[src/rtl/cpu19_pkg.sv]
// ============================================================================
// Module      : cpu19_pkg
// Description : Shared definitions for the cpu19 instruction sequencer:
//               opcode map, instruction field positions, sequencer states
//               and the opcode classifier.
// Revision    : 1.0 - initial release
// ============================================================================
`default_nettype none

package cpu19_pkg;

  // Instruction word and field positions
  localparam int c_instr_w  = 19;
  localparam int c_op_msb   = 18;
  localparam int c_op_lsb   = 14;
  localparam int c_rd_msb   = 13;
  localparam int c_rd_lsb   = 10;
  localparam int c_rs1_msb  = 9;
  localparam int c_rs1_lsb  = 6;
  localparam int c_rs2_msb  = 5;
  localparam int c_rs2_lsb  = 2;
  localparam int c_off_msb  = 5;
  localparam int c_off_lsb  = 0;

  // Opcode map
  localparam logic [4:0] c_op_add  = 5'b00000;
  localparam logic [4:0] c_op_sub  = 5'b00001;
  localparam logic [4:0] c_op_mul  = 5'b00010;
  localparam logic [4:0] c_op_div  = 5'b00011;
  localparam logic [4:0] c_op_inc  = 5'b00100;
  localparam logic [4:0] c_op_dec  = 5'b00101;
  localparam logic [4:0] c_op_and  = 5'b00110;
  localparam logic [4:0] c_op_or   = 5'b00111;
  localparam logic [4:0] c_op_xor  = 5'b01000;
  localparam logic [4:0] c_op_not  = 5'b01001;
  localparam logic [4:0] c_op_jmp  = 5'b01010;
  localparam logic [4:0] c_op_beq  = 5'b01011;
  localparam logic [4:0] c_op_bne  = 5'b01100;
  localparam logic [4:0] c_op_call = 5'b01101;
  localparam logic [4:0] c_op_ret  = 5'b01110;
  localparam logic [4:0] c_op_ld   = 5'b01111;
  localparam logic [4:0] c_op_st   = 5'b10000;
  localparam logic [4:0] c_op_enc  = 5'b10001;
  localparam logic [4:0] c_op_dcr  = 5'b10010;
  localparam logic [4:0] c_op_halt = 5'b11111;

  typedef enum logic [2:0] {
    ST_IDLE    = 3'd0,
    ST_FETCH   = 3'd1,
    ST_DECODE  = 3'd2,
    ST_EXEC    = 3'd3,
    ST_WAIT_EX = 3'd4,
    ST_MEM     = 3'd5,
    ST_HALTED  = 3'd6,
    ST_TRAP    = 3'd7
  } state_t;

  typedef enum logic [2:0] {
    CLS_ALU     = 3'd0,
    CLS_MULTI   = 3'd1,
    CLS_MEM     = 3'd2,
    CLS_CTRL    = 3'd3,
    CLS_HALT    = 3'd4,
    CLS_ILLEGAL = 3'd5
  } opclass_t;

  // Map an opcode onto the execution class the sequencer dispatches on
  function automatic opclass_t op_class(input logic [4:0] op);
    opclass_t cls;
    cls = CLS_ILLEGAL;
    case (op)
      c_op_add, c_op_sub, c_op_inc, c_op_dec,
      c_op_and, c_op_or, c_op_xor, c_op_not:   cls = CLS_ALU;
      c_op_mul, c_op_div, c_op_enc, c_op_dcr:  cls = CLS_MULTI;
      c_op_ld, c_op_st:                        cls = CLS_MEM;
      c_op_jmp, c_op_beq, c_op_bne,
      c_op_call, c_op_ret:                     cls = CLS_CTRL;
      c_op_halt:                               cls = CLS_HALT;
      default:                                 cls = CLS_ILLEGAL;
    endcase
    return cls;
  endfunction

endpackage

`default_nettype wire

[src/rtl/cpu19_ret_stack.sv]
// ============================================================================
// Module      : cpu19_ret_stack
// Description : Return-address LIFO for CALL/RET. STACK_DEPTH entries of
//               PC_W bits; push writes above the top, pop discards the top.
//               Push on full and pop on empty are ignored.
// Revision    : 1.0 - initial release
// ============================================================================
`default_nettype none

module cpu19_ret_stack #(
  parameter int PC_W        = 14,
  parameter int STACK_DEPTH = 8
) (
  input  logic            clk,
  input  logic            rst,
  input  logic            i_push,
  input  logic            i_pop,
  input  logic [PC_W-1:0] i_push_data,
  output logic [PC_W-1:0] o_top,
  output logic            o_full,
  output logic            o_empty
);

  localparam int c_cnt_w = $clog2(STACK_DEPTH + 1);
  localparam int c_idx_w = (STACK_DEPTH > 1) ? $clog2(STACK_DEPTH) : 1;

  logic [PC_W-1:0]    r_mem [STACK_DEPTH];
  logic [c_cnt_w-1:0] r_count;
  logic [c_idx_w-1:0] w_wr_idx;
  logic [c_idx_w-1:0] w_top_idx;

  assign w_wr_idx  = c_idx_w'(r_count);
  assign w_top_idx = c_idx_w'(r_count - 1'b1);
  assign o_full    = (r_count == c_cnt_w'(STACK_DEPTH));
  assign o_empty   = (r_count == '0);
  assign o_top     = r_mem[w_top_idx];

  // Occupancy counter; only the count defines what is valid, so storage needs no reset
  always_ff @(posedge clk or negedge rst) begin
    if (!rst) begin
      r_count <= '0;
    end else if (i_push && !o_full) begin
      r_count <= r_count + 1'b1;
    end else if (i_pop && !o_empty) begin
      r_count <= r_count - 1'b1;
    end
  end

  // Entry storage written at the current count on a push
  always_ff @(posedge clk) begin
    if (i_push && !o_full) begin
      r_mem[w_wr_idx] <= i_push_data;
    end
  end

endmodule

`default_nettype wire

[src/rtl/cpu19_seq.sv]
// ============================================================================
// Module      : cpu19_seq
// Description : Instruction sequencer for the 19-bit cpu19 core. Owns the PC,
//               fetches over a req/ack port, decodes and issues ops to the
//               datapath, waits on multi-cycle units and data memory, and
//               resolves JMP/BEQ/BNE/CALL/RET.
//               Build option: CPU19_CALL_STACK_EN builds the return stack;
//               without it CALL and RET are illegal and trap.
// Revision    : 1.0 - initial release
// ============================================================================
`default_nettype none

module cpu19_seq
  import cpu19_pkg::*;
#(
  parameter int PC_W        = 14,
  parameter int STACK_DEPTH = 8
) (
  input  logic            clk,
  input  logic            rst,
  input  logic            run,
  output logic            imem_req,
  output logic [PC_W-1:0] imem_addr,
  input  logic            imem_ack,
  input  logic [18:0]     imem_rdata,
  output logic            issue_valid,
  output logic [4:0]      issue_op,
  output logic [3:0]      issue_rd,
  output logic [3:0]      issue_rs1,
  output logic [3:0]      issue_rs2,
  input  logic            ex_done,
  input  logic            cmp_eq,
  output logic            dmem_req,
  output logic            dmem_we,
  input  logic            dmem_ack,
  output logic [PC_W-1:0] pc,
  output logic            halted,
  output logic            trap
);

  localparam int c_off_w = c_off_msb - c_off_lsb + 1;

  state_t                 r_state;
  state_t                 w_next_state;
  logic [PC_W-1:0]        r_pc;
  logic [PC_W-1:0]        w_pc_next;
  logic [c_instr_w-1:0]   r_ir;
  logic                   w_ir_load;

  logic [4:0]             w_op;
  opclass_t               w_cls;
  logic                   w_illegal;
  logic [PC_W-1:0]        w_pc_inc;
  logic [PC_W-1:0]        w_target;
  logic [c_off_w-1:0]     w_off;
  logic [PC_W-1:0]        w_branch;

  logic                   w_push;
  logic                   w_pop;
  logic [PC_W-1:0]        w_stk_top;
  logic                   w_stk_full;
  logic                   w_stk_empty;
  logic                   w_stack_en;

  assign w_op      = r_ir[c_op_msb:c_op_lsb];
  assign w_cls     = op_class(w_op);
  assign w_pc_inc  = r_pc + PC_W'(1);
  assign w_target  = r_ir[PC_W-1:0];
  assign w_off     = r_ir[c_off_msb:c_off_lsb];
  assign w_branch  = r_pc + {{(PC_W-c_off_w){w_off[c_off_w-1]}}, w_off};
  assign w_illegal = (w_cls == CLS_ILLEGAL) ||
                     (!w_stack_en && ((w_op == c_op_call) || (w_op == c_op_ret)));

`ifdef CPU19_CALL_STACK_EN
  cpu19_ret_stack #(
    .PC_W        (PC_W),
    .STACK_DEPTH (STACK_DEPTH)
  ) u_ret_stack (
    .clk         (clk),
    .rst         (rst),
    .i_push      (w_push),
    .i_pop       (w_pop),
    .i_push_data (w_pc_inc),
    .o_top       (w_stk_top),
    .o_full      (w_stk_full),
    .o_empty     (w_stk_empty)
  );
  assign w_stack_en = 1'b1;
`else
  // No storage: report full and empty so a stray CALL/RET still traps
  assign w_stk_top   = '0;
  assign w_stk_full  = 1'b1;
  assign w_stk_empty = 1'b1;
  assign w_stack_en  = 1'b0;
  logic w_unused_stack;
  assign w_unused_stack = ^{w_push, w_pop, (STACK_DEPTH > 0)};
`endif

  // Outputs decoded straight from state so reset clears them without waiting for a clock
  assign imem_req  = (r_state == ST_FETCH);
  assign imem_addr = r_pc;
  assign pc        = r_pc;
  assign dmem_req  = (r_state == ST_MEM);
  assign dmem_we   = (r_state == ST_MEM) && (w_op == c_op_st);
  assign halted    = (r_state == ST_HALTED);
  assign trap      = (r_state == ST_TRAP);
  assign issue_op  = r_ir[c_op_msb:c_op_lsb];
  assign issue_rd  = r_ir[c_rd_msb:c_rd_lsb];
  assign issue_rs1 = r_ir[c_rs1_msb:c_rs1_lsb];
  assign issue_rs2 = r_ir[c_rs2_msb:c_rs2_lsb];

  // State, PC and instruction register
  always_ff @(posedge clk or negedge rst) begin
    if (!rst) begin
      r_state <= ST_IDLE;
      r_pc    <= '0;
      r_ir    <= '0;
    end else begin
      r_state <= w_next_state;
      r_pc    <= w_pc_next;
      if (w_ir_load) begin
        r_ir <= imem_rdata;
      end
    end
  end

  // Next state, PC update, issue strobe and stack control
  always_comb begin
    w_next_state = r_state;
    w_pc_next    = r_pc;
    w_ir_load    = 1'b0;
    w_push       = 1'b0;
    w_pop        = 1'b0;
    issue_valid  = 1'b0;
    case (r_state)
      ST_IDLE: begin
        if (run) w_next_state = ST_FETCH;
      end
      ST_FETCH: begin
        if (imem_ack) begin
          w_ir_load    = 1'b1;
          w_next_state = ST_DECODE;
        end
      end
      ST_DECODE: begin
        w_next_state = w_illegal ? ST_TRAP : ST_EXEC;
      end
      ST_EXEC: begin
        case (w_cls)
          CLS_ALU: begin
            issue_valid  = 1'b1;
            w_pc_next    = w_pc_inc;
            w_next_state = ST_FETCH;
          end
          CLS_MULTI: begin
            issue_valid  = 1'b1;
            w_next_state = ST_WAIT_EX;
          end
          CLS_MEM:  w_next_state = ST_MEM;
          CLS_HALT: w_next_state = ST_HALTED;
          CLS_CTRL: begin
            w_next_state = ST_FETCH;
            case (w_op)
              c_op_jmp: w_pc_next = w_target;
              c_op_beq: w_pc_next = cmp_eq ? w_branch : w_pc_inc;
              c_op_bne: w_pc_next = cmp_eq ? w_pc_inc : w_branch;
              c_op_call: begin
                // Overflow traps with the PC left on the offending CALL
                if (w_stk_full) begin
                  w_next_state = ST_TRAP;
                end else begin
                  w_push    = 1'b1;
                  w_pc_next = w_target;
                end
              end
              c_op_ret: begin
                if (w_stk_empty) begin
                  w_next_state = ST_TRAP;
                end else begin
                  w_pop     = 1'b1;
                  w_pc_next = w_stk_top;
                end
              end
              default: w_next_state = ST_TRAP;
            endcase
          end
          default: w_next_state = ST_TRAP;
        endcase
      end
      ST_WAIT_EX: begin
        if (ex_done) begin
          w_pc_next    = w_pc_inc;
          w_next_state = ST_FETCH;
        end
      end
      ST_MEM: begin
        if (dmem_ack) begin
          w_pc_next    = w_pc_inc;
          w_next_state = ST_FETCH;
        end
      end
      ST_HALTED: w_next_state = ST_HALTED;
      ST_TRAP:   w_next_state = ST_TRAP;
      default:   w_next_state = ST_IDLE;
    endcase
  end

endmodule

`default_nettype wire

[config.mk]
export PLATFORM = asap7
export DESIGN_NAME = cpu19_seq
export DESIGN_NICKNAME = d
export VERILOG_FILES = /design/src/rtl/cpu19_pkg.sv /design/src/rtl/cpu19_ret_stack.sv /design/src/rtl/cpu19_seq.sv
export SDC_FILE = /design/constraint.sdc
export NUM_CORES = 1
export LEC_CHECK = 0
export ABC_AREA = 1
export BUFFER_PORTS_ARGS = -buffer_cell BUFx2_ASAP7_75t_R
export CORE_UTILIZATION = 47
export CORNER = TC
export CTS_CLUSTER_SIZE = 8
export DETAILED_ROUTE_END_ITERATION = 10
export GPL_TIMING_DRIVEN = 0
export HOLD_SLACK_MARGIN = 15.0
export PLACE_DENSITY = 0.82
export SLEW_MARGIN = 20
export SYNTH_ARGS = -nofsm -noshare
export SYNTH_HDL_FRONTEND = slang
export SYNTH_SLANG_ARGS = --single-unit
[constraint.sdc]
# times in ps, capacitances in fF
create_clock -name clk -period 400 [get_ports clk]
set_input_delay 40 -clock clk [delete_from_list [all_inputs] [get_ports clk]]
set_output_delay 40 -clock clk [all_outputs]
set_load 2 [all_outputs]
==> metrics.cfg, run 1 <==
[setup_path]
worstReg2RegEnd = imem_addr[5]$_DFFE_PN0P_
worst_setup_path_start_kind = register
setup.worst_path.end_class = register
r2r_slack_ps = 40
r2r_cells = 10
cp_data_arrival_time_ps = 396
cp_max_fo = 9
crit_type = register to register
crit-reg2reg-launch = r_ir[16]$_DFFE_PN0P_
required_ps = 436

[timing]
fin_tns_setup_ps = 0
period_needed_ps = 360
rsz0062_at_grt = no
fin_ws_ps = 39.9
fmax_mhz = 2780
worst_clock_skew_ps = 5.75
worst_pin_slew_ps = 165
fin_hold_ws_ps = 22.4
setup_viol = 0
maxSlewHeadroom_pct = 48.3
post-route-period-util_pct = 90.0
hold_viol = 0
slew_viol_final = 0

[run]
cap_violations = 0

[route]
vias_per_cell = 6.20
drc = 0
avgRoutedWirePerCell_um = 1.67
first_iter_violations = 70
ant_nets = 0
num_vias = 4173
routed_wl_um = 1130
drtPass1Iterations = 3

[global_route]
top_usage_layer = M2
grt_pass1_wl_um = 1860
grt_pass1_vias = 4037
grtUsagem4_pct = 2.59
grt_max_degree = 37
m2_usage_pct = 18.8
grt_usage_pct = 8.74
grt_remaining_overflow = 0
m3_usage_pct = 18.8

[power]
ir_drop_mv = 5.20
p_comb_share_pct = 76.6
power_frac_seq_pct = 18.1
p_sw_mw = 0.596
p_leak_nw = 49.0
power.share.clock_pct = 5.2
p_per_area_nw_per_um2 = 18200
power.internal_mw = 0.580
p_sw_share_pct = 50.7

[yosys]
synth_top_cell_by_area = DFFASRHQNx1
synthTopCellsByArea = DFFASRHQNx1 26%, AOI21x1 7.9%, NAND2x1 7.7%
synth-seq-area-share_pct = 25.7
synth_cell_types = 33
synth_top_area_share_pct = 25.7
avgSynthCellArea_um2 = 0.117
synth.cell_area_um2 = 53.1
syn_inst = 455
ys_seq_elements = 36
yosys_warnings = 1

[cells_and_area]
final_common_cell = BUFx2
seq_area_um2 = 13.6
final_cell_mix = 144 x BUFx2, 53 x INVx1, 47 x NAND2x1
multi_input_area_um2 = 32.9
drive_gt1_share_pct = 39.3
num-fill-cells = 585
nets = 621
diodes = 0
syn2layout_area_growth_pct = 21.8
final_area_um2 = 64.6

[cts]
clkSlewWorstSetupHoldPaths_ps = 32
cts_max_level = 2
clockRootBuffer = BUFx2
cts_sinks = 36
clk_latency_ps = 54
clock_path_buffers = 2
numCtsBuffers = 5
cts_tree = built
cts_resized = 0

[place]
place_ws_ps = 45.2
gp_congestion = 0.571
portBuffers = 76
dp_hpwl_um = 915
place_area_um2 = 62.4

[floorplan]
initial_utilization_pct = 47.6
num_rows = 39
die_x_um = 12.6
die_area_um2 = 159
core_um2 = 111
die_y_um = 12.6
io_pins = 77

[outcome]
status = finished, final reports clean

[worst_hold_path]
hp-start = imem_rdata[0]
hold_class = primary input to register
holdPathStages = 3
min_to = r_ir[0]$_DFFE_PN0P_

layer usage:
layer,routed length [µm],share of wire [%]
M7,0,0
M6,0,0
M5,34,3.0
M4,115,10
M3,582,52
M2,392,35
cells in the mapped netlist:
| master | n |
|---|---|
| FAx1 | 1 |
| AOI21x1 | 36 |
| AND3x1 | 27 |
| NAND3x1 | 5 |
| OA21x2 | 12 |
| NOR2x2 | 5 |
| INVx2 | 7 |
| TIEHIx1 | 1 |
| AOI22x1 | 2 |
| INVx1 | 53 |
| AND3x4 | 1 |
| INVx6 | 1 |
| DFFASRHQNx1 | 36 |
| OR3x1 | 5 |
| BUFx6f | 2 |
| AND2x4 | 1 |
| OAI22x1 | 3 |
| NOR3x1 | 1 |
| NAND2x2 | 5 |
| OR4x1 | 2 |
| BUFx3 | 3 |
| OR2x2 | 2 |
| NOR2x1 | 46 |
| XOR2x2 | 23 |
| OAI21x1 | 30 |
| NAND3x2 | 1 |
| AO21x1 | 30 |
| BUFx2 | 40 |
| AO22x1 | 1 |
| AND2x2 | 22 |
| NAND2x1 | 47 |
| XNOR2x2 | 2 |
| INVx3 | 2 |
layout make-up:
type                    instances  share of cell area (%)
clock buffers                   8                    1.06
plain buffers                  45                    5.37
flip-flops and latches         36                    21.1
multi-input cells             310                    50.9
tie cells                      36                    2.44
inverters                      63                    4.62
well taps                      78                    3.52
repair buffers                 97                    10.9
stage by stage:
step	instances	util, %	total power, mW
floorplan	490	-	0.972
global placement	644	56.0	1.10
detailed placement	644	56.0	1.11
CTS	673	58.0	1.18
global route	673	58.0	1.23
finish	673	58.0	1.18
critical path: stages (launching register included):
cell and delay [ps]:
DFFASRHQNx1 90, AND2x4 36, NAND2x2 15, NOR2x2 13, AOI21x1 33, NOR2x2 26, NAND2x2 45, NOR2x2 35
NOR2x1 20, AOI21x1 13, OAI21x1 13
what timing repair did:
item / 4_1_cts / 5_1_grt
endpoints found under the hold margin: 41 / 0
setup buffers: 0 / 0
hold buffers: 21 / 0
power by group through the flow:
stage	Clock, mW	Combinational [mW]	Sequential, mW
final	0.0614	0.902	0.213
after global routing	0.0643	0.946	0.216
after CTS	0.0621	0.904	0.213
after detailed placement	0	0.898	0.217
after global placement	0	0.886	0.215
after floorplan	0	0.760	0.211
flip-flops by register name, indices dropped and copies added, names as in the netlist:
register and cells:
r_ir 19, imem_addr 14, r_state 3
logic make-up after synthesis:
group / Yosys count / share of synthesized area (%)
simple gates: 170 / 30.7
buf+inv: 108 / 12.2
xor+xnor: 25 / 7.55
compound gates: 114 / 23.4
other cells: 1 / 0.0824
fa+ha+maj: 1 / 0.385
flops: 36 / 25.7
worst max-delay path by stage:
stage | from | endpoint | cells past startpoint
finish | r_ir[16]$_DFFE_PN0P_ | imem_addr[5]$_DFFE_PN0P_ | 10
global route | r_ir[16]$_DFFE_PN0P_ | imem_addr[13]$_DFFE_PN0P_ | 10
CTS | r_ir[16]$_DFFE_PN0P_ | imem_addr[13]$_DFFE_PN0P_ | 10
detailed placement | r_ir[16]$_DFFE_PN0P_ | imem_addr[4]$_DFFE_PN0P_ | 10
global placement | r_ir[16]$_DFFE_PN0P_ | imem_addr[4]$_DFFE_PN0P_ | 10
floorplan | r_ir[16]$_DFFE_PN0P_ | imem_addr[7]$_DFFE_PN0P_ | 12
Note: power is estimated with default switching activity, not from simulation.
==> run 2, diff against run 1 <==
Settings changed: CORE_UTILIZATION 47 to 50, PLACE_DENSITY 0.82 to 0.86.
Clock period 400 ps to 465 ps, I/O delays scaled along.
==> run 2 against run 1 <==
Worst setup slack gained 66 ps. Utilization grew 4.4 points. Clock skew grew 0.16 ps. Via count grew 1.5%. Die area shrank 5.1%. Critical path depth is the same. Sequential cell count is the same. Global-route usage grew 0.56 points. Maximum frequency grew 0.15%. Critical path type unchanged.
==> metrics.cfg, run 2 (same netlist as run 1, synthesis figures left out) <==
[outcome]
status = finished, final reports clean

[timing]
maxSlewHeadroom_pct = 47.0  ; -1.3 points
post-route-period-util_pct = 77.3  ; -13 points
rsz0062_at_grt = no
worst_pin_slew_ps = 170  ; +4.31 ps
worst_clock_skew_ps = 5.91  ; +0.163 ps
hold_viol = 0  ; unchanged
period_needed_ps = 360  ; -0.530 ps
fmax_mhz = 2780  ; +0.15%
setup_viol = 0  ; unchanged
fin_tns_setup_ps = 0  ; unchanged
slew_viol_final = 0  ; unchanged

[place]
gp_congestion = 0.584  ; +2.3%
portBuffers = 76  ; unchanged
dp_hpwl_um = 913  ; -0.19%

[power]
p_leak_nw = 48.5  ; -1.0%
p_per_area_nw_per_um2 = 15900  ; -13%
ir_drop_mv = 4.06  ; -22%

[worst_hold_path]
hold_class = primary input to async pin

[cells_and_area]
seq_area_um2 = 13.6  ; unchanged
final_common_cell = BUFx2
nets = 612  ; -1.4%
multi_input_area_um2 = 32.9  ; unchanged
largest_reg_flops = 19  ; unchanged
drive_gt1_share_pct = 38.4  ; -0.93 points
num-fill-cells = 565  ; -3.4%
final_cell_mix = 133 x BUFx2, 53 x INVx1, 47 x NAND2x1
diodes = 0  ; unchanged
utilization_pct = 62.3  ; +4.4 points
regMostFlops = r_ir
syn2layout_area_growth_pct = 20.4

[route]
num_vias = 4236  ; +1.5%
drc = 0  ; unchanged
first_iter_violations = 85  ; +21%
wl_m2_um = 382  ; -2.6%
ant_nets = 0  ; unchanged
m3_length_um = 592  ; +1.7%
wl_m4_um = 127  ; +10%
routed_wl_um = 1140  ; +1.2%
drtPass1Iterations = 3  ; unchanged
vias_per_cell = 6.42  ; +3.5%
avgRoutedWirePerCell_um = 1.73  ; +3.2%

[cts]
cts_max_level = 2  ; unchanged
clockRootBuffer = BUFx2
clk_latency_ps = 56  ; +2 ps
ctsHoldBuffers = 2  ; -90%
clock_path_buffers = 2  ; unchanged
clkSlewWorstSetupHoldPaths_ps = 39  ; +7 ps
cts_resized = 0  ; unchanged
cts_setup_buffers = 0  ; unchanged
numCtsBuffers = 5  ; unchanged
cts_tree = built
cts_sinks = 36  ; unchanged

[floorplan]
num_rows = 37  ; -5.1%
die_y_um = 12.3  ; -2.6%
core_um2 = 102  ; -8.0%
io_pins = 77  ; unchanged
initial_utilization_pct = 51.8  ; +4.2 points
die_x_um = 12.3  ; -2.6%
die_area_um2 = 151  ; -5.1%

[setup_path]
r2r_slack_ps = 105  ; +66 ps
crit_type = register to register
setup.worst_path.end_class = register
worst_setup_path_start_kind = register
cp_max_fo = 9  ; unchanged
required_ps = 504  ; +68 ps
cp_data_arrival_time_ps = 399  ; +2 ps
r2r_cells = 10  ; unchanged
worstReg2RegEnd = imem_addr[5]$_DFFE_PN0P_
crit-reg2reg-launch = r_ir[16]$_DFFE_PN0P_

[run]
cap_violations = 0  ; unchanged

[global_route]
grt_usage_pct = 9.30  ; +0.56 points
grt_pass1_vias = 4044  ; +0.17%
grt_max_degree = 37  ; unchanged
grt_remaining_overflow = 0  ; unchanged
grt_pass1_wl_um = 1840  ; -0.70%

run 2: changes by cell type in the layout (fill, tap and decap cells not counted):
cell and change:
INVx4 +1, BUFx2 -11, BUFx10 +1, INVx3 +1
BUFx8 -1
run 2: worst max-delay path by stage:
stage | start | endpoint | depth (start not counted)
3_5_place_dp | r_ir[16]$_DFFE_PN0P_ | imem_addr[5]$_DFFE_PN0P_ | 10
3_3_place_gp | r_ir[16]$_DFFE_PN0P_ | imem_addr[4]$_DFFE_PN0P_ | 10
4_1_cts | r_ir[16]$_DFFE_PN0P_ | imem_addr[5]$_DFFE_PN0P_ | 10
5_1_grt | r_ir[16]$_DFFE_PN0P_ | imem_addr[5]$_DFFE_PN0P_ | 10
2_1_floorplan | r_ir[16]$_DFFE_PN0P_ | imem_addr[7]$_DFFE_PN0P_ | 12
6_report | r_ir[16]$_DFFE_PN0P_ | imem_addr[5]$_DFFE_PN0P_ | 10
run 2: final cells by class:
type                    instances  area share, %
multi-input cells             310           51.5
flip-flops and latches         36           21.4
repair buffers                 88           10.0
plain buffers                  45           5.43
inverters                      63           4.68
well taps                      74           3.38
tie cells                      36           2.46
clock buffers                   6          0.890
clock inverters                 2          0.251
run 2: through the flow:
stage | area [µm²] | hold slack, ps | worst slack, ps | power (mW) | std cells
after CTS | 63.2 | 15.2 | 105 | 1.01 | 650
after detailed placement | 62.3 | 74.2 | 109 | 0.957 | 640
after floorplan | 54.6 | 25.3 | 140 | 0.836 | 490
final | 63.9 | 12.9 | 105 | 1.01 | 660
after global routing | 63.9 | 15.1 | 90.7 | 1.06 | 660
after global placement | 62.3 | 74.2 | 115 | 0.944 | 640
run 2: where the power goes:
part / internal [mW] / switching, mW / total, mW
logic: 0.334 / 0.441 / 0.775
registers: 0.142 / 0.0411 / 0.183
clock network: 0.0218 / 0.0345 / 0.0564
total: 0.498 / 0.517 / 1.01
run 2: per-layer routing:
metal  GRT usage, %  part of all wire [%]
M3             20.2                    52
M5             2.53                   3.2
M4             2.23                    11
M6                0                     0
M7                0                     0
M2             20.0                    34
run 2: worst max-delay path, stage by stage (launching register included):
cell         delay [ps]
DFFASRHQNx1          92
AND2x4               36
NAND2x2              14
NOR2x2               14
AOI21x1              32
NOR2x2               25
NAND2x2              44
NOR2x2               36
NOR2x1               20
AOI21x1              13
OAI21x1              13
